<file path="src/rtl/float16_div_if.sv">
// Handshake bundle for the binary16 divider.
//   master: producer/consumer side (drives operands and out_ready).
//   slave : divider side (drives in_ready, out_valid and quotient).
//   in_valid/in_ready + floatA/floatB : operand channel
//   out_valid/out_ready + quotient    : result channel
interface float16_div_if;
    logic        in_valid;
    logic        in_ready;
    logic [15:0] floatA;
    logic [15:0] floatB;
    logic        out_valid;
    logic        out_ready;
    logic [15:0] quotient;

    modport master (
        output in_valid, floatA, floatB, out_ready,
        input  in_ready, out_valid, quotient
    );

    modport slave (
        input  in_valid, floatA, floatB, out_ready,
        output in_ready, out_valid, quotient
    );
endinterface

</file>
<file path="src/rtl/float16_div_seq.sv">
// Sequential IEEE-754 binary16 divider: quotient = floatA / floatB.
// Restoring radix-2 significand division, one quotient bit per cycle, truncating result,
// subnormal inputs read as zero, underflow flushed to zero.
//   clk   : rising-edge clock
//   rst_n : asynchronous active-low reset
//   bus   : float16_div_if slave (operand and result valid/ready channels)
module float16_div_seq #(
    parameter int unsigned DIV_ITER  = 12,
    parameter logic [15:0] NAN_VALUE = 16'h7E00
) (
    input logic           clk,
    input logic           rst_n,
    float16_div_if.slave  bus
);

    typedef enum logic [2:0] {StIdle, StSpecial, StDivide, StNorm, StDone} state_e;

    localparam logic [3:0] LastIter = 4'(DIV_ITER - 1);

    state_e             state_q, state_d;
    logic               sign_q, sign_d;
    logic signed [6:0]  exp_q, exp_d;
    logic [10:0]        mb_q, mb_d;
    logic [11:0]        rem_q, rem_d;
    logic [11:0]        quo_q, quo_d;
    logic [3:0]         cnt_q, cnt_d;
    logic [15:0]        result_q, result_d;

    // Operand decode
    logic              a_sign, b_sign;
    logic [4:0]        a_exp, b_exp;
    logic [9:0]        a_frac, b_frac;
    logic              a_nan, b_nan, a_inf, b_inf, a_zero, b_zero;
    logic              res_nan, res_inf, res_zero;
    logic signed [6:0] exp_diff;

    // Datapath temporaries
    logic [11:0]       rem_sub;
    logic signed [6:0] exp_norm;
    logic [9:0]        frac_norm;

    always_comb begin
        a_sign   = bus.floatA[15];
        b_sign   = bus.floatB[15];
        a_exp    = bus.floatA[14:10];
        b_exp    = bus.floatB[14:10];
        a_frac   = bus.floatA[9:0];
        b_frac   = bus.floatB[9:0];
        a_nan    = (a_exp == 5'h1F) && (a_frac != 10'h0);
        b_nan    = (b_exp == 5'h1F) && (b_frac != 10'h0);
        a_inf    = (a_exp == 5'h1F) && (a_frac == 10'h0);
        b_inf    = (b_exp == 5'h1F) && (b_frac == 10'h0);
        // Subnormals are treated as zero
        a_zero   = (a_exp == 5'h00);
        b_zero   = (b_exp == 5'h00);
        res_nan  = a_nan || b_nan || (a_zero && b_zero) || (a_inf && b_inf);
        res_inf  = a_inf || b_zero;
        res_zero = a_zero || b_inf;
        exp_diff = $signed({2'b00, a_exp}) - $signed({2'b00, b_exp}) + 7'sd15;
    end

    always_comb begin
        state_d  = state_q;
        sign_d   = sign_q;
        exp_d    = exp_q;
        mb_d     = mb_q;
        rem_d    = rem_q;
        quo_d    = quo_q;
        cnt_d    = cnt_q;
        result_d = result_q;
        rem_sub  = rem_q - {1'b0, mb_q};
        // q lies in [0.5,2): renormalise by at most one position
        exp_norm  = quo_q[11] ? exp_q : exp_q - 7'sd1;
        frac_norm = quo_q[11] ? quo_q[10:1] : quo_q[9:0];

        case (state_q)
            StIdle: begin
                if (bus.in_valid) begin
                    sign_d = a_sign ^ b_sign;
                    exp_d  = exp_diff;
                    mb_d   = {1'b1, b_frac};
                    rem_d  = {2'b01, a_frac};
                    quo_d  = '0;
                    cnt_d  = '0;
                    if (res_nan) begin
                        result_d = NAN_VALUE;
                        state_d  = StSpecial;
                    end else if (res_inf) begin
                        result_d = {a_sign ^ b_sign, 5'h1F, 10'h000};
                        state_d  = StSpecial;
                    end else if (res_zero) begin
                        result_d = {a_sign ^ b_sign, 15'h0000};
                        state_d  = StSpecial;
                    end else begin
                        state_d  = StDivide;
                    end
                end
            end
            StSpecial: state_d = StDone;
            StDivide: begin
                if (rem_q >= {1'b0, mb_q}) begin
                    quo_d = {quo_q[10:0], 1'b1};
                    rem_d = {rem_sub[10:0], 1'b0};
                end else begin
                    quo_d = {quo_q[10:0], 1'b0};
                    rem_d = {rem_q[10:0], 1'b0};
                end
                cnt_d = cnt_q + 4'd1;
                if (cnt_q == LastIter) begin
                    state_d = StNorm;
                end
            end
            StNorm: begin
                if (exp_norm >= 7'sd31) begin
                    result_d = {sign_q, 5'h1F, 10'h000};
                end else if (exp_norm <= 7'sd0) begin
                    result_d = {sign_q, 15'h0000};
                end else begin
                    result_d = {sign_q, exp_norm[4:0], frac_norm};
                end
                state_d = StDone;
            end
            StDone: begin
                if (bus.out_ready) begin
                    state_d = StIdle;
                end
            end
            default: state_d = StIdle;
        endcase
    end

    always_ff @(posedge clk or negedge rst_n) begin
        if (!rst_n) begin
            state_q  <= StIdle;
            sign_q   <= 1'b0;
            exp_q    <= '0;
            mb_q     <= '0;
            rem_q    <= '0;
            quo_q    <= '0;
            cnt_q    <= '0;
            result_q <= '0;
        end else begin
            state_q  <= state_d;
            sign_q   <= sign_d;
            exp_q    <= exp_d;
            mb_q     <= mb_d;
            rem_q    <= rem_d;
            quo_q    <= quo_d;
            cnt_q    <= cnt_d;
            result_q <= result_d;
        end
    end

    assign bus.in_ready  = (state_q == StIdle);
    assign bus.out_valid = (state_q == StDone);
    assign bus.quotient  = result_q;

endmodule

</file>
<file path="src/flat_wrapper.sv">
// flat-port wrapper written by rule: the top's interface ports become plain ports
module float16_div_seq_flat 
#(
    parameter int unsigned DIV_ITER  = 12,
    parameter logic [15:0] NAN_VALUE = 16'h7E00
)
  (clk, rst_n, bus_in_valid, bus_floatA, bus_floatB, bus_out_ready, bus_in_ready, bus_out_valid, bus_quotient);
  float16_div_if bus_i ();
  input logic clk;
  input logic rst_n;
  input wire logic [$bits(bus_i.in_valid)-1:0] bus_in_valid;
  input wire logic [$bits(bus_i.floatA)-1:0] bus_floatA;
  input wire logic [$bits(bus_i.floatB)-1:0] bus_floatB;
  input wire logic [$bits(bus_i.out_ready)-1:0] bus_out_ready;
  output wire logic [$bits(bus_i.in_ready)-1:0] bus_in_ready;
  output wire logic [$bits(bus_i.out_valid)-1:0] bus_out_valid;
  output wire logic [$bits(bus_i.quotient)-1:0] bus_quotient;
  assign bus_i.in_valid = bus_in_valid;
  assign bus_i.floatA = bus_floatA;
  assign bus_i.floatB = bus_floatB;
  assign bus_i.out_ready = bus_out_ready;
  assign bus_in_ready = bus_i.in_ready;
  assign bus_out_valid = bus_i.out_valid;
  assign bus_quotient = bus_i.quotient;
  float16_div_seq #(.DIV_ITER(DIV_ITER), .NAN_VALUE(NAN_VALUE)) u_core (.clk(clk), .rst_n(rst_n), .bus(bus_i));
endmodule
</file>
<file path="config.mk">
export PLATFORM = asap7
export DESIGN_NAME = float16_div_seq_flat
export DESIGN_NICKNAME = d
export VERILOG_FILES = /design/src/rtl/float16_div_if.sv /design/src/rtl/float16_div_seq.sv /design/src/flat_wrapper.sv
export SDC_FILE = /design/constraint.sdc
export NUM_CORES = 1
export LEC_CHECK = 0
export BUFFER_PORTS_ARGS = -buffer_cell BUFx3_ASAP7_75t_R
export CAP_MARGIN = 25
export CELL_PAD_IN_SITES_DETAIL_PLACEMENT = 1
export CELL_PAD_IN_SITES_GLOBAL_PLACEMENT = 2
export CORE_ASPECT_RATIO = 1.5
export CORE_MARGIN = 3
export CORE_UTILIZATION = 36
export CORNER = BC
export DETAILED_ROUTE_END_ITERATION = 16
export HOLD_SLACK_MARGIN = 8.0
export PLACE_DENSITY_LB_ADDON = 0.1
export SYNTH_ARGS = -nofsm -noshare
export SYNTH_HDL_FRONTEND = slang
export SYNTH_SLANG_ARGS = --single-unit
</file>
<file path="constraint.sdc">
# times in ps, capacitances in fF
create_clock -name clk -period 265 [get_ports clk]
set_input_delay 13.25 -clock clk [delete_from_list [all_inputs] [get_ports clk]]
set_output_delay 13.25 -clock clk [all_outputs]
set_load 2 [all_outputs]
</file>
# Yosys cells after proc, flatten, opt, wreduce, memory -nomap -nowiden

Index checks and enable logic that the tools add are counted.

$lt $le $gt $ge: 3
Add/sub/neg operators: 5
Muxes and demuxes: 24
Eq/ne operators: 11
Reductions and logical operators: 25
Bitwise gates (word level): 1

Operators with widths:

| kind                                                               | count |
|---|---|
| two-way mux 16 bit                                                 | 4 |
| one-hot mux 12 bit (2 select lines)                                | 2 |
| two-way mux 12 bit                                                 | 3 |
| one-hot mux 16 bit (2 select lines)                                | 1 |
| two-way mux 15 bit                                                 | 2 |
| zero test 10 bit                                                   | 2 |
| nonzero test 10 bit                                                | 2 |
| two-way mux 3 bit                                                  | 5 |
| greater-or-equal comparator 12 x 11 -> 1 bit                       | 1 |
| one-hot mux 3 bit (4 select lines)                                 | 1 |
| subtractor 11 bit                                                  | 1 |
| equality test 5 bit (second input constant)                        | 2 |
| zero test 5 bit                                                    | 2 |
| two-way mux 10 bit                                                 | 1 |
| one-hot mux 4 bit (2 select lines)                                 | 1 |
| adder 7 x 5 -> 7 bit (second input constant)                       | 1 |
| greater-or-equal comparator 7 x 6 -> 1 bit (second input constant) | 1 |
| <= comparator 7 x 1 -> 1 bit (second input constant)               | 1 |
| two-way mux 7 bit                                                  | 1 |
| subtractor 7 x 2 -> 7 bit (second input constant)                  | 1 |
| equality test 3 x 2 -> 1 bit (second input constant)               | 2 |
| logical AND 1 bit                                                  | 6 |
| AND reduction 3 bit                                                | 2 |
| subtractor 5 x 5 -> 6 bit                                          | 1 |
| 16 further kinds                                                   | 23 |

Output and inout bits: 18
Register bits after elaboration: 66

# Longest topological paths before layout

Gate-level depths: netlist of the first run.

Word-level depth: 8
Gate-level depth with buffers: 12

# Worst setup path after synthesis of the first run

OpenSTA, ideal clock, no wires.

Kind: flip-flop to flip-flop
From: register u_core.rem_q[0]
To: register u_core.rem_q[9]
Period minus slack after synthesis: 256.1 ps
Arrival time: 241.4 ps
Stages on the path, launching flop included: 12
Slack: 8.9 ps
Buffers on the path: 1
Path through: DFFASRHQNx1 INVx1 NOR2x1 FAx1 MAJx2 OA211x2 OA31x2 AOI211x1 BUFx6f NAND2x1 OA222x2 AND2x2

Cells in the longest elaborated chain, start to end: 3

Ends and longest elaborated chain:

| element                                                                                  | RTL line                                      | source |
|---|---|---|
| start, declared                                                                          | float16_div_seq.sv:24                         | `logic [11:0] rem_q, rem_d;` |
| start signal, assigned                                                                   | float16_div_seq.sv:147                        | `rem_q <= rem_d;` |
| subtractor 11 bit / greater-or-equal comparator 12 x 11 -> 1 bit (equally long branches) | float16_div_seq.sv:71, float16_div_seq.sv:101 |  |
| two-way mux 12 bit *                                                                     | float16_div_seq.sv:101                        | `if (rem_q >= {1'b0, mb_q}) begin` |
| one-hot mux 12 bit (2 select lines) *                                                    | float16_div_seq.sv:76                         | `case (state_q)` |

Every way passes the cells marked *; elsewhere a longest branch is shown, timed or not.
A chain may end at the register's enable or synchronous reset.

# Worst setup path after layout of the first run

From: register u_core.rem_q[0]
To: register u_core.rem_q[11]

Same word-level chain as after synthesis.

==> results of run 1 <==
-- synth_stat cells --
cell type	count
BUFx2_ASAP7_75t_R	15
AO32x1_ASAP7_75t_R	4
OA31x2_ASAP7_75t_R	1
AOI21x1_ASAP7_75t_R	11
XOR2x2_ASAP7_75t_R	3
TIEHIx1_ASAP7_75t_R	1
NOR2x1_ASAP7_75t_R	23
OR4x2_ASAP7_75t_R	1
AOI221x1_ASAP7_75t_R	1
AND4x1_ASAP7_75t_R	3
NAND2x1_ASAP7_75t_R	13
AO21x1_ASAP7_75t_R	39
AND3x2_ASAP7_75t_R	1
AO22x2_ASAP7_75t_R	1
OR3x1_ASAP7_75t_R	16
INVx1_ASAP7_75t_R	55
OR2x4_ASAP7_75t_R	2
INVx2_ASAP7_75t_R	2
NAND2x2_ASAP7_75t_R	1
DFFASRHQNx1_ASAP7_75t_R	66
AND2x2_ASAP7_75t_R	25
OR5x1_ASAP7_75t_R	3
BUFx3_ASAP7_75t_R	3
AOI211x1_ASAP7_75t_R	2
OA211x2_ASAP7_75t_R	6
AO21x2_ASAP7_75t_R	1
MAJx2_ASAP7_75t_R	6
OR2x2_ASAP7_75t_R	5
XNOR2x2_ASAP7_75t_R	23
FAx1_ASAP7_75t_R	4
AND3x1_ASAP7_75t_R	13
BUFx6f_ASAP7_75t_R	1
OAI21x1_ASAP7_75t_R	18
AO22x1_ASAP7_75t_R	3
XNOR2x1_ASAP7_75t_R	3
OR3x4_ASAP7_75t_R	1
OA22x2_ASAP7_75t_R	1
OAI22x1_ASAP7_75t_R	22
AND5x1_ASAP7_75t_R	2
OR4x1_ASAP7_75t_R	9
OA21x2_ASAP7_75t_R	17
OA222x2_ASAP7_75t_R	3
-- repair_timing --
item | 4_1_cts | 5_1_grt
hold buffers | 77 | 0
setup buffers | 0 | 1
setup endpoints to repair | 0 | 7
resized for setup | 0 | 1
endpoints found under the hold margin | 94 | 0
-- layer usage --
metal,up-vias,global-route usage,share of wire
M3,139,0.110,0.55
M5,0,0.0139,0.029
M6,0,0,0
M7,-,0,0
M1,1803,-,-
M2,2606,0.0903,0.35
M4,28,0.0207,0.074
-- final cells by class --
type,count,area (um2)
well taps,116,3.38
clock buffers,9,0.919
tie cells,66,2.89
inverters,57,2.52
fillers,1138,86.3
flip-flops and latches,66,25.0
clock inverters,7,0.846
multi-input cells,287,32.1
repair buffers,145,11.7
-- sequential cells by signal, indices dropped and copies added (netlist names) --
name and count:
u_core.bus.quotient 16, u_core.quo_q 12, u_core.rem_q 12, u_core.mb_q 11, u_core.exp_q 7, u_core.cnt_q 4, u_core.state_q 3, u_core.sign_q 1
-- power groups by stage --
stage	Combinational [mW]	Sequential, mW	Clock, mW
global route	2.09	0.853	0.277
finish	1.99	0.836	0.260
CTS	1.99	0.840	0.267
floorplan	1.65	0.825	0
global placement	1.88	0.849	0
detailed placement	1.90	0.851	0
-- final timing paths --
path | from | end | slack, ps | cells past startpoint
min | rst_n | u_core.bus.quotient[12] | 4 | 3
min in group clk | bus_floatB[1] | u_core.mb_q[1] | 11 | 5
min reg2reg | u_core.bus.quotient[11] | u_core.bus.quotient[11] | 38 | 1
max | u_core.rem_q[0] | u_core.rem_q[11] | -0.4 | 11
max reg2reg | u_core.rem_q[0] | u_core.rem_q[11] | -0.4 | 11
max in group asynchronous | rst_n | u_core.bus.quotient[10] | 207 | 4
-- cell families after synthesis --
logic type,after synthesis,share of synthesized area
flip-flops,66,0.409
other,1,0.000714
buffers and inverters,76,0.0657
XOR/XNOR,29,0.0767
adder cells (fa/ha/maj),10,0.0262
AND/OR/NAND/NOR,118,0.177
AO/OA/AOI/OAI,130,0.245
-- critical path: stages (launching register included) --
cell and delay, ps:
DFFASRHQNx1_ASAP7_75t_R 41, INVx1_ASAP7_75t_R 11, NOR2x1_ASAP7_75t_R 14, FAx1_ASAP7_75t_R 25, MAJx2_ASAP7_75t_R 23, OA211x2_ASAP7_75t_R 21, OA31x2_ASAP7_75t_R 24, AOI211x1_ASAP7_75t_R 19
BUFx6f_ASAP7_75t_R 22, AO21x2_ASAP7_75t_R 21, XNOR2x1_ASAP7_75t_R 8, AO22x2_ASAP7_75t_R 19
-- cells in the final DEF (no fill, tap or decap), types with 18 or more instances in the layout --
cell | Yosys | final
TIEHIx1_ASAP7_75t_R | 1 | 66
AO21x1_ASAP7_75t_R | 39 | 39
NOR2x1_ASAP7_75t_R | 23 | 23
OAI21x1_ASAP7_75t_R | 18 | 18
INVx1_ASAP7_75t_R | 55 | 55
BUFx2_ASAP7_75t_R | 15 | 77
XNOR2x2_ASAP7_75t_R | 23 | 23
OAI22x1_ASAP7_75t_R | 22 | 22
BUFx3_ASAP7_75t_R | 3 | 65
DFFASRHQNx1_ASAP7_75t_R | 66 | 66
AND2x2_ASAP7_75t_R | 25 | 25
-- metrics by stage --
step	worst slack [ps]	TNS (ps)	total power, mW	cell area, um2	instances
after floorplan	8.94	0	2.48	64.1	495
after global placement	5.49	0	2.73	71.9	658
after detailed placement	4.16	0	2.75	71.9	658
after CTS	0.453	0	3.09	79.3	751
after global routing	-8.33	-35.4	3.22	79.4	753
final	-0.354	-0.524	3.09	79.4	753
==> flow_summary.html, run 1 <==
<table>
<tr><th>Metric</th><th>Value</th></tr>
<tr><th colspan="2">Run status</th></tr>
<tr><td>Run status</td><td>finished with violations</td></tr>
<tr><td>Violations in the final reports</td><td>setup timing</td></tr>
<tr><th colspan="2">Clock tree</th></tr>
<tr><td>Cell at the root of the clock tree</td><td>BUFx4_ASAP7_75t_R</td></tr>
<tr><td>CTS tree</td><td>done</td></tr>
<tr><td>Num CTS Buffers</td><td>9</td></tr>
<tr><td>Worst-path clk slew</td><td>approximately 19 ps</td></tr>
<tr><td>Max Buffers Root-to-Sink</td><td>2</td></tr>
<tr><td>Clock insertion delay at the later pin of the skew report</td><td>approximately 48 ps</td></tr>
<tr><td>Count of H-tree levels built during CTS</td><td>3</td></tr>
<tr><td>Sinks on the clock net</td><td>66</td></tr>
<tr><th colspan="2">Timing</th></tr>
<tr><td>Worst slew pin tran</td><td>175 ps</td></tr>
<tr><td>Share of the cycle needed by the critical path after routing</td><td>1.00</td></tr>
<tr><td>Setup WS post-layout</td><td>-0.354 ps</td></tr>
<tr><td>Final count of negative-setup-slack endpoints</td><td>2</td></tr>
<tr><td>Maximum frequency from static timing analysis</td><td>approximately 3800 MHz</td></tr>
<tr><td>RSZ-0062 raised after global routing</td><td>true</td></tr>
<tr><td>Endpoints failing hold</td><td>0</td></tr>
<tr><td>Clock period minus final worst setup slack</td><td>265 ps</td></tr>
<tr><td>Worst hold slack across all endpoints</td><td>3.74 ps</td></tr>
<tr><td>Setup skew after layout</td><td>3.67 ps</td></tr>
<tr><td>Slew Limit Fails</td><td>0</td></tr>
<tr><td>Worst slew margin relative to its limit</td><td>0.454</td></tr>
<tr><th colspan="2">Place</th></tr>
<tr><td>Placer Congestion</td><td>~0.51</td></tr>
<tr><td>Dpl hpwl</td><td>1.10 mm</td></tr>
<tr><td>Input/output buffers</td><td>53</td></tr>
<tr><th colspan="2">Die</th></tr>
<tr><td>Initial Util</td><td>0.369</td></tr>
<tr><td>Overall die area</td><td>around 370 um2</td></tr>
<tr><td>Die height</td><td>about 22 um</td></tr>
<tr><td># rows</td><td>58</td></tr>
<tr><td>Area of the core region</td><td>approximately 170 um2</td></tr>
<tr><td>X dimension of the die</td><td>about 17 um</td></tr>
<tr><td>I/O pin count</td><td>54</td></tr>
<tr><th colspan="2">Synth</th></tr>
<tr><td>Seq cells post-synth</td><td>between 60 and 70</td></tr>
<tr><td>Fraction of post-synthesis cell area in the top cell type by area</td><td>0.409</td></tr>
<tr><td>Synthesized area divided by synthesized cell count</td><td>roughly 0.14 um2</td></tr>
<tr><td>Top area cells in the synthesized netlist</td><td>DFFASRHQNx1_ASAP7_75t_R, XNOR2x2_ASAP7_75t_R, AO21x1_ASAP7_75t_R</td></tr>
<tr><td>Library cells used by synthesis</td><td>42</td></tr>
<tr><td>Post-synthesis cell area</td><td>61.2 um2</td></tr>
<tr><td>Synthesis Warnings</td><td>1</td></tr>
<tr><td>Library cell with the largest summed area after synthesis</td><td>DFFASRHQNx1_ASAP7_75t_R</td></tr>
<tr><td>Seq/Total Area, Yosys</td><td>0.409</td></tr>
<tr><td>Synthesized instance count</td><td>430</td></tr>
<tr><th colspan="2">Critical path</th></tr>
<tr><td>Critical path start-end classification</td><td>flip-flop to flip-flop</td></tr>
<tr><td>Top fanout value on the critical path</td><td>10</td></tr>
<tr><td>Arrival time of the worst setup path</td><td>between 200 and 300 ps</td></tr>
<tr><td>Startpoint type of the worst setup path</td><td>flip-flop</td></tr>
<tr><td>Capturing element type of the critical path</td><td>flip-flop</td></tr>
<tr><td>Required time of the critical path</td><td>approximately 300 ps</td></tr>
<tr><th colspan="2">GRT</th></tr>
<tr><td>Number of global-route vias before repair</td><td>approximately 4.6k</td></tr>
<tr><td>First-pass GRT wire length</td><td>approximately 2.3 mm</td></tr>
<tr><td>Overall routing resource usage</td><td>0.0489</td></tr>
<tr><td>Largest net degree at the start of global routing</td><td>just over 60</td></tr>
<tr><td>Sum of overflow across all layers after global routing</td><td>0</td></tr>
<tr><th colspan="2">Route</th></tr>
<tr><td>Routed Antenna Nets</td><td>0</td></tr>
<tr><td>Number of detailed-route iterations in the first pass</td><td>3</td></tr>
<tr><td>Routed wire length per instance</td><td>1.95 um</td></tr>
<tr><td>Avg Vias per Cell</td><td>roughly 6</td></tr>
<tr><td>Routed M3 length</td><td>approximately 800 um</td></tr>
<tr><td>Detailed-route via count</td><td>around 4.6k</td></tr>
<tr><td>Remaining DRCs</td><td>0</td></tr>
<tr><td>Overall routed net length</td><td>1.47 mm</td></tr>
<tr><td>Sum of M4 wire segment lengths after detailed routing</td><td>approximately 110 um</td></tr>
<tr><td>M2 wire length</td><td>between 500 and 600 um</td></tr>
<tr><td>Count of routing violations after the opening detailed-route iteration</td><td>51</td></tr>
<tr><th colspan="2">Cells and area</th></tr>
<tr><td>Antenna diode instance count</td><td>0</td></tr>
<tr><td>Share of layout cells above drive strength 1</td><td>0.410</td></tr>
<tr><td>Layout net count</td><td>672</td></tr>
<tr><td>Area growth from synthesis to layout</td><td>29.8%</td></tr>
<tr><td>Final core occ</td><td>0.479</td></tr>
<tr><th colspan="2">Power</th></tr>
<tr><td>Fraction of power consumed by combinational cells</td><td>0.644</td></tr>
<tr><td>Sequential Power Share</td><td>0.271</td></tr>
<tr><td>Net Sw Frac</td><td>0.405</td></tr>
<tr><td>Lkg Pwr</td><td>roughly 42 nW</td></tr>
<tr><td>Power dissipated by switching net loads</td><td>1.25 mW</td></tr>
<tr><td>Clock share of power</td><td>0.084</td></tr>
<tr><td>P_int</td><td>approximately 1.8 mW</td></tr>
<tr><td>Worst vdd rail ir drop</td><td>a little over 8 mV</td></tr>
<tr><td>Areal power density over the cells</td><td>38800 nW/um2</td></tr>
<tr><th colspan="2">Job</th></tr>
<tr><td>Max Cap Viol</td><td>0</td></tr>
<tr><th colspan="2">Worst hold path</th></tr>
<tr><td>Type of the most critical hold path</td><td>input port to async pin</td></tr>
</table>
Power figures use the tool's default switching activity.
==> inputs of run 2 (changes only) <==
Settings changed: REMOVE_ABC_BUFFERS from default to 1.
==> run 2 against run 1 <==
The run now ends clean. Utilization up 0.24 points. Register-to-register slack improved by 4 ps. Clock-buffer cell count increased by 3. Power grew 2.5%. Sequential power rose by 1%. Clock power up 20%. Die area did not move. Critical path type unchanged. Largest cell class unchanged.
==> flow_summary.html, run 2 (synthesized netlist as in run 1, its figures left out) <==
<table>
<tr><th>Metric</th><th>Value</th></tr>
<tr><th colspan="2">Cells and area</th></tr>
<tr><td>Top library cells by usage in the layout, fill and taps aside</td><td>BUFx2_ASAP7_75t_R, BUFx3_ASAP7_75t_R, DFFASRHQNx1_ASAP7_75t_R, TIEHIx1_ASAP7_75t_R, INVx1_ASAP7_75t_R</td></tr>
<tr><td>Antenna diode instance count</td><td>0</td></tr>
<tr><td>Commonest non-fill, non-tap cell in the layout</td><td>BUFx2_ASAP7_75t_R</td></tr>
<tr><td>Share of layout cells above drive strength 1</td><td>0.415</td></tr>
<tr><td>Area growth from synthesis to layout</td><td>30.4%</td></tr>
<tr><td>Area used by sequential logic in the layout</td><td>between 20 and 30 um2</td></tr>
<tr><td>Area occupied by multi-input gates</td><td>between 30 and 40 um2</td></tr>
<tr><td>Fillers</td><td>around 1.2k</td></tr>
<tr><td>Design Area, Final</td><td>around 80 um2</td></tr>
<tr><td>Final core occ</td><td>0.482</td></tr>
<tr><td>Largest register FFs</td><td>16</td></tr>
<tr><td>Layout net count</td><td>~680</td></tr>
<tr><th colspan="2">GRT</th></tr>
<tr><td>First-pass GRT wire length</td><td>2.33 mm</td></tr>
<tr><td>Largest net degree at the start of global routing</td><td>60</td></tr>
<tr><td>Number of global-route vias before repair</td><td>approximately 4.6k</td></tr>
<tr><td>Sum of overflow across all layers after global routing</td><td>0</td></tr>
<tr><td>Overall routing resource usage</td><td>0.0491</td></tr>
<tr><th colspan="2">Route</th></tr>
<tr><td>M2 wire length</td><td>about 510 um</td></tr>
<tr><td>Number of detailed-route iterations in the first pass</td><td>4</td></tr>
<tr><td>Avg Vias per Cell</td><td>approximately 6</td></tr>
<tr><td>Overall routed net length</td><td>1.51 mm</td></tr>
<tr><td>Routed Antenna Nets</td><td>0</td></tr>
<tr><td>Count of routing violations after the opening detailed-route iteration</td><td>91</td></tr>
<tr><td>Remaining DRCs</td><td>0</td></tr>
<tr><td>Sum of M4 wire segment lengths after detailed routing</td><td>approximately 120 um</td></tr>
<tr><td>Routed M3 length</td><td>831 um</td></tr>
<tr><td>Routed wire length per instance</td><td>roughly 2 um</td></tr>
<tr><td>Detailed-route via count</td><td>roughly 4.6k</td></tr>
<tr><th colspan="2">Worst hold path</th></tr>
<tr><td>Worst hold path stage count</td><td>4</td></tr>
<tr><td>Type of the most critical hold path</td><td>input port to flip-flop</td></tr>
<tr><td>Beginning of the worst hold path</td><td>bus_floatA[14]</td></tr>
<tr><th colspan="2">Die</th></tr>
<tr><td>I/O pin count</td><td>54</td></tr>
<tr><td>Overall die area</td><td>roughly 370 um2</td></tr>
<tr><td>Area of the core region</td><td>166 um2</td></tr>
<tr><td>X dimension of the die</td><td>around 17 um</td></tr>
<tr><td>Die height</td><td>22.0 um</td></tr>
<tr><td>Initial Util</td><td>0.369</td></tr>
<tr><td># rows</td><td>58</td></tr>
<tr><th colspan="2">Place</th></tr>
<tr><td>Input/output buffers</td><td>between 50 and 60</td></tr>
<tr><td>Placer Congestion</td><td>roughly 0.52</td></tr>
<tr><td>Dpl hpwl</td><td>about 1.1 mm</td></tr>
<tr><td>Cell Area, Placed</td><td>about 72 um2</td></tr>
<tr><td>Post-placement setup slack</td><td>4.70 ps</td></tr>
<tr><th colspan="2">Clock tree</th></tr>
<tr><td>Cell at the root of the clock tree</td><td>BUFx4_ASAP7_75t_R</td></tr>
<tr><td>Max Buffers Root-to-Sink</td><td>2</td></tr>
<tr><td>CTS tree</td><td>done</td></tr>
<tr><td>Clock insertion delay at the later pin of the skew report</td><td>roughly 48 ps</td></tr>
<tr><td>Count of H-tree levels built during CTS</td><td>3</td></tr>
<tr><td>Num CTS Buffers</td><td>9</td></tr>
<tr><td>Worst-path clk slew</td><td>between 15 and 20 ps</td></tr>
<tr><td>Sinks on the clock net</td><td>66</td></tr>
<tr><th colspan="2">Critical path</th></tr>
<tr><td>Critical path start-end classification</td><td>flip-flop to flip-flop</td></tr>
<tr><td>Capturing element type of the critical path</td><td>flip-flop</td></tr>
<tr><td>Critical Path Source</td><td>u_core.mb_q[1]</td></tr>
<tr><td>Startpoint type of the worst setup path</td><td>flip-flop</td></tr>
<tr><td>Required time of the critical path</td><td>approximately 300 ps</td></tr>
<tr><td>Reg2Reg Launch Point</td><td>u_core.mb_q[1]</td></tr>
<tr><td>Number of cell instances on the worst register-to-register path</td><td>10</td></tr>
<tr><td>Arrival time of the worst setup path</td><td>between 200 and 300 ps</td></tr>
<tr><td>Top fanout value on the critical path</td><td>3</td></tr>
<tr><th colspan="2">Timing</th></tr>
<tr><td>RSZ-0062 raised after global routing</td><td>true</td></tr>
<tr><td>Worst hold slack across all endpoints</td><td>roughly 10 ps</td></tr>
<tr><td>Worst slew pin tran</td><td>164 ps</td></tr>
<tr><td>Final count of negative-setup-slack endpoints</td><td>0</td></tr>
<tr><td>Setup skew after layout</td><td>4.07 ps</td></tr>
<tr><td>Worst slew margin relative to its limit</td><td>0.488</td></tr>
<tr><td>Clock period minus final worst setup slack</td><td>about 260 ps</td></tr>
<tr><td>Endpoints failing hold</td><td>0</td></tr>
<tr><td>Share of the cycle needed by the critical path after routing</td><td>0.985</td></tr>
<tr><td>Setup total negative slack</td><td>0 ps</td></tr>
<tr><td>Slew Limit Fails</td><td>0</td></tr>
<tr><td>Maximum frequency from static timing analysis</td><td>roughly 3800 MHz</td></tr>
<tr><td>Setup WS post-layout</td><td>just over 4 ps</td></tr>
<tr><th colspan="2">Run status</th></tr>
<tr><td>Run status</td><td>completed</td></tr>
<tr><th colspan="2">Power</th></tr>
<tr><td>Areal power density over the cells</td><td>39600 nW/um2</td></tr>
<tr><td>Worst vdd rail ir drop</td><td>8.96 mV</td></tr>
<tr><td>Lkg Pwr</td><td>42.2 nW</td></tr>
<tr><th colspan="2">Job</th></tr>
<tr><td>Max Cap Viol</td><td>0</td></tr>
</table>
run 2: worst max-delay path, stage by stage, from the launching register on:
cell	delay, ps
DFFASRHQNx1_ASAP7_75t_R	49
INVx2_ASAP7_75t_R	13
FAx1_ASAP7_75t_R	21
MAJx2_ASAP7_75t_R	26
OA211x2_ASAP7_75t_R	24
OA31x2_ASAP7_75t_R	19
BUFx3_ASAP7_75t_R	14
OR3x4_ASAP7_75t_R	32
AO21x2_ASAP7_75t_R	19
XNOR2x1_ASAP7_75t_R	9
AO22x2_ASAP7_75t_R	18
run 2: final timing paths:
kind	endpoint	slack, ps
hold / removal	u_core.exp_q[6]	10
min in group asynchronous	u_core.bus.quotient[14]	14
hold reg to reg	u_core.quo_q[1]	37
max in group asynchronous	u_core.exp_q[4]	193
setup / recovery	u_core.rem_q[11]	4
setup reg to reg	u_core.rem_q[11]	4
run 2: stage by stage:
stage               cells  total power [mW]
floorplan             476              2.43
global placement      662              2.74
detailed placement    662              2.77
CTS                   754              3.16
global route          757              3.29
finish                757              3.16
run 2: where the power goes:
part | switching, mW | internal, mW
Combinational | 0.893 | 1.11
Sequential | 0.205 | 0.641
Clock | 0.154 | 0.158
run 2: final cells by class:
type / instances / area share
Sequential cell: 66 / 0.313
Tap cell: 116 / 0.0424
Tie cell: 66 / 0.0362
Inverter: 57 / 0.0318
Clock buffer: 12 / 0.0195
Clock inverter: 4 / 0.00457
Multi-Input combinational cell: 287 / 0.402
Timing Repair Buffer: 149 / 0.150
run 2: layer usage:
metal / GRT usage / vias to the layer above / part of all wire
M7: 0 / - / 0
M6: 0 / 0 / 0
M5: 0.0151 / 0 / 0.032
M4: 0.0227 / 28 / 0.077
M3: 0.114 / 143 / 0.55
M2: 0.0842 / 2576 / 0.34
M1: - / 1813 / -
run 2: repair_timing:
action,4_1_cts,5_1_grt
hold endpoints to repair,93,2
setup buffers,0,1
endpoints found under the setup margin,0,6
gates resized for setup,0,1
hold buffers,76,1
==> inputs of run 3 (changes only) <==
Settings changed: SETUP_SLACK_MARGIN from default to 15.0.
==> run 3 against run 2 <==
First-iteration DRC count is 6.6% lower. Worst setup slack better by 0.20 ps. Sequential cell count is the same. Fmax about the same. Sequential power hardly changed. Utilization about the same. Final cell count fell by 0.13%. Die area unchanged. Global-route usage hardly changed. Via count down 0.42%. Non-clock buffer count shrank 1.
==> flow_summary.html, run 3 (synthesized netlist as in run 1, its figures left out) <==
<table>
<tr><th>Metric</th><th>Value</th></tr>
<tr><th colspan="2">Cells and area</th></tr>
<tr><td>Layout net count</td><td>between 600 and 700</td></tr>
<tr><td>Share of layout cells above drive strength 1</td><td>0.414</td></tr>
<tr><td>Area growth from synthesis to layout</td><td>30.3%</td></tr>
<tr><td>Design Area, Final</td><td>~80 um2</td></tr>
<tr><td>Top library cells by usage in the layout, fill and taps aside</td><td>BUFx2_ASAP7_75t_R, BUFx3_ASAP7_75t_R, DFFASRHQNx1_ASAP7_75t_R, TIEHIx1_ASAP7_75t_R, INVx1_ASAP7_75t_R</td></tr>
<tr><td>Antenna diode instance count</td><td>0</td></tr>
<tr><td>Commonest non-fill, non-tap cell in the layout</td><td>BUFx2_ASAP7_75t_R</td></tr>
<tr><td>Largest register FFs</td><td>16</td></tr>
<tr><th colspan="2">Place</th></tr>
<tr><td>Input/output buffers</td><td>53</td></tr>
<tr><td>Placer Congestion</td><td>0.523</td></tr>
<tr><td>Cell Area, Placed</td><td>between 70 and 80 um2</td></tr>
<tr><td>Dpl hpwl</td><td>roughly 1.1 mm</td></tr>
<tr><th colspan="2">Critical path</th></tr>
<tr><td>Required time of the critical path</td><td>~300 ps</td></tr>
<tr><td>Crit-path cells</td><td>INVx2 -&gt; FAx1 -&gt; MAJx2 -&gt; OA211x2 -&gt; OA31x2 -&gt; BUFx3 -&gt; OR3x4 -&gt; AO21x2 -&gt; XNOR2x1 -&gt; AO22x2</td></tr>
<tr><td>Capturing element type of the critical path</td><td>flip-flop</td></tr>
<tr><td>Startpoint type of the worst setup path</td><td>flip-flop</td></tr>
<tr><td>Delay of the slowest cell on the worst path</td><td>a little under 50 ps</td></tr>
<tr><td>Number of cell instances on the worst register-to-register path</td><td>10</td></tr>
<tr><td>End of the worst register-to-register path</td><td>u_core.rem_q[11]</td></tr>
<tr><td>Register-to-register setup slack</td><td>approximately 4.3 ps</td></tr>
<tr><td>Critical path start-end classification</td><td>flip-flop to flip-flop</td></tr>
<tr><td>Top fanout value on the critical path</td><td>3</td></tr>
<tr><td>Critical Path Source</td><td>u_core.mb_q[1]</td></tr>
<tr><td>Reg2Reg Launch Point</td><td>u_core.mb_q[1]</td></tr>
<tr><td>Arrival time of the worst setup path</td><td>295 ps</td></tr>
<tr><td>Crit-path slowest cell</td><td>DFFASRHQNx1_ASAP7_75t_R</td></tr>
<tr><th colspan="2">GRT</th></tr>
<tr><td>Number of global-route vias before repair</td><td>approximately 4.6k</td></tr>
<tr><td>Overall routing resource usage</td><td>0.0490</td></tr>
<tr><td>First-pass GRT wire length</td><td>about 2.3 mm</td></tr>
<tr><td>Sum of overflow across all layers after global routing</td><td>0</td></tr>
<tr><td>Largest net degree at the start of global routing</td><td>60</td></tr>
<tr><th colspan="2">Worst hold path</th></tr>
<tr><td>Worst hold path stage count</td><td>4</td></tr>
<tr><td>Beginning of the worst hold path</td><td>bus_floatA[14]</td></tr>
<tr><td>Type of the most critical hold path</td><td>input port to flip-flop</td></tr>
<tr><td>Sink of the worst hold path</td><td>u_core.exp_q[6]</td></tr>
<tr><th colspan="2">Power</th></tr>
<tr><td>Lkg Pwr</td><td>around 42 nW</td></tr>
<tr><td>Clock share of power</td><td>0.099</td></tr>
<tr><td>Fraction of power consumed by combinational cells</td><td>0.632</td></tr>
<tr><td>Areal power density over the cells</td><td>slightly below 40000 nW/um2</td></tr>
<tr><td>Power dissipated by switching net loads</td><td>1.24 mW</td></tr>
<tr><td>Sequential Power Share</td><td>0.269</td></tr>
<tr><td>Worst vdd rail ir drop</td><td>roughly 9 mV</td></tr>
<tr><td>P_int</td><td>around 1.9 mW</td></tr>
<tr><td>Net Sw Frac</td><td>0.395</td></tr>
<tr><th colspan="2">Timing</th></tr>
<tr><td>Endpoints failing hold</td><td>0</td></tr>
<tr><td>Final count of negative-setup-slack endpoints</td><td>0</td></tr>
<tr><td>Worst slew pin tran</td><td>between 150 and 200 ps</td></tr>
<tr><td>Setup skew after layout</td><td>approximately 4.0 ps</td></tr>
<tr><td>Worst slew margin relative to its limit</td><td>0.491</td></tr>
<tr><td>RSZ-0062 raised after global routing</td><td>true</td></tr>
<tr><td>Clock period minus final worst setup slack</td><td>approximately 260 ps</td></tr>
<tr><td>Maximum frequency from static timing analysis</td><td>between 3000 and 4000 MHz</td></tr>
<tr><td>Share of the cycle needed by the critical path after routing</td><td>0.984</td></tr>
<tr><td>Slew Limit Fails</td><td>0</td></tr>
<tr><td>Setup total negative slack</td><td>0 ps</td></tr>
<tr><th colspan="2">Route</th></tr>
<tr><td>Sum of M4 wire segment lengths after detailed routing</td><td>112 um</td></tr>
<tr><td>Remaining DRCs</td><td>0</td></tr>
<tr><td>Avg Vias per Cell</td><td>6.01</td></tr>
<tr><td>Number of detailed-route iterations in the first pass</td><td>4</td></tr>
<tr><td>Detailed-route via count</td><td>about 4.5k</td></tr>
<tr><td>Routed Antenna Nets</td><td>0</td></tr>
<tr><td>M2 wire length</td><td>approximately 510 um</td></tr>
<tr><td>Overall routed net length</td><td>1.49 mm</td></tr>
<tr><td>Count of routing violations after the opening detailed-route iteration</td><td>85</td></tr>
<tr><td>Routed M3 length</td><td>~820 um</td></tr>
<tr><td>Routed wire length per instance</td><td>1.97 um</td></tr>
<tr><th colspan="2">Die</th></tr>
<tr><td>X dimension of the die</td><td>between 15 and 20 um</td></tr>
<tr><td>Initial Util</td><td>0.369</td></tr>
<tr><td>Die height</td><td>22.0 um</td></tr>
<tr><td>Area of the core region</td><td>roughly 170 um2</td></tr>
<tr><td>Overall die area</td><td>366 um2</td></tr>
<tr><td># rows</td><td>between 50 and 60</td></tr>
<tr><td>I/O pin count</td><td>54</td></tr>
<tr><th colspan="2">Clock tree</th></tr>
<tr><td>Num CTS Buffers</td><td>9</td></tr>
<tr><td>CTS tree</td><td>done</td></tr>
<tr><td>Max Buffers Root-to-Sink</td><td>2</td></tr>
<tr><td>Cell at the root of the clock tree</td><td>BUFx4_ASAP7_75t_R</td></tr>
<tr><td>Worst-path clk slew</td><td>around 19 ps</td></tr>
<tr><td>Sinks on the clock net</td><td>66</td></tr>
<tr><td>Count of H-tree levels built during CTS</td><td>3</td></tr>
<tr><td>Clock insertion delay at the later pin of the skew report</td><td>roughly 48 ps</td></tr>
<tr><th colspan="2">Job</th></tr>
<tr><td>Max Cap Viol</td><td>0</td></tr>
<tr><th colspan="2">Run status</th></tr>
<tr><td>Run status</td><td>completed</td></tr>
</table>
==> run 3: cell count changes in the layout (fill, tap and decap cells not counted), sizes merged <==
cell / delta
BUF: -1
==> run 3: per-stage QoR <==
stage	setup slack, ps	std cells	util	total power, mW	hold slack (ps)
after CTS	1.26	755	0.481	3.17	9.15
after global routing	-3.37	756	0.481	3.27	8.81
after global placement	9.81	662	0.435	2.74	28.0
after floorplan	-54.1	476	-	2.43	-3.65
after detailed placement	4.70	662	0.435	2.77	28.3
final	4.27	756	0.481	3.15	9.33
==> run 3: final cells by class <==
class / instances / area [um2]
flip-flops and latches: 66 / 25.0
repair buffers: 148 / 11.9
well taps: 116 / 3.38
fillers: 1168 / 86.0
inverters: 57 / 2.54
clock buffers: 12 / 1.56
multi-input cells: 287 / 32.1
clock inverters: 4 / 0.365
tie cells: 66 / 2.89
==> run 3: power groups by stage <==
| stage | clock network, mW | registers (mW) | logic, mW |
|---|---|---|---|
| 2_1_floorplan | 0 | 0.844 | 1.58 |
| 3_3_place_gp | 0 | 0.855 | 1.88 |
| 3_5_place_dp | 0 | 0.858 | 1.91 |
| 4_1_cts | 0.316 | 0.848 | 2.01 |
| 5_1_grt | 0.327 | 0.862 | 2.08 |
| 6_report | 0.311 | 0.846 | 1.99 |
==> run 3: worst max-delay path by stage <==
stage	to	slack, ps
after floorplan	u_core.rem_q[10]	-54
final	u_core.rem_q[11]	4
after global placement	u_core.rem_q[11]	10
after detailed placement	u_core.rem_q[11]	5
after global routing	u_core.rem_q[9]	-3
after CTS	u_core.rem_q[11]	1
==> run 3: critical path, delay by kind of cell (launching register included) <==
kind                     cells  cell delay [ps]
AND/OR/NAND/NOR              1               32
XOR/XNOR                     1                9
adder cells (fa/ha/maj)      2               46
buffers and inverters        2               27
AO/OA/AOI/OAI                4               81
flip-flops                   1               49
==> run 3: repair_timing <==
action / CTS / global route
gates resized for setup: 0 / 1
setup buffers: 1 / 0
pin swaps: 1 / 2
hold endpoints to repair: 93 / 2
setup endpoints to repair: 10 / 11
hold buffers: 76 / 1
==> run 3: routing by layer <==
layer / share of wire / vias up / GRT usage
M1: - / 1811 / -
M2: 0.34 / 2564 / 0.0837
M3: 0.55 / 136 / 0.114
M4: 0.075 / 30 / 0.0228
M5: 0.033 / 0 / 0.0151
M6: 0 / 0 / 0
M7: 0 / - / 0
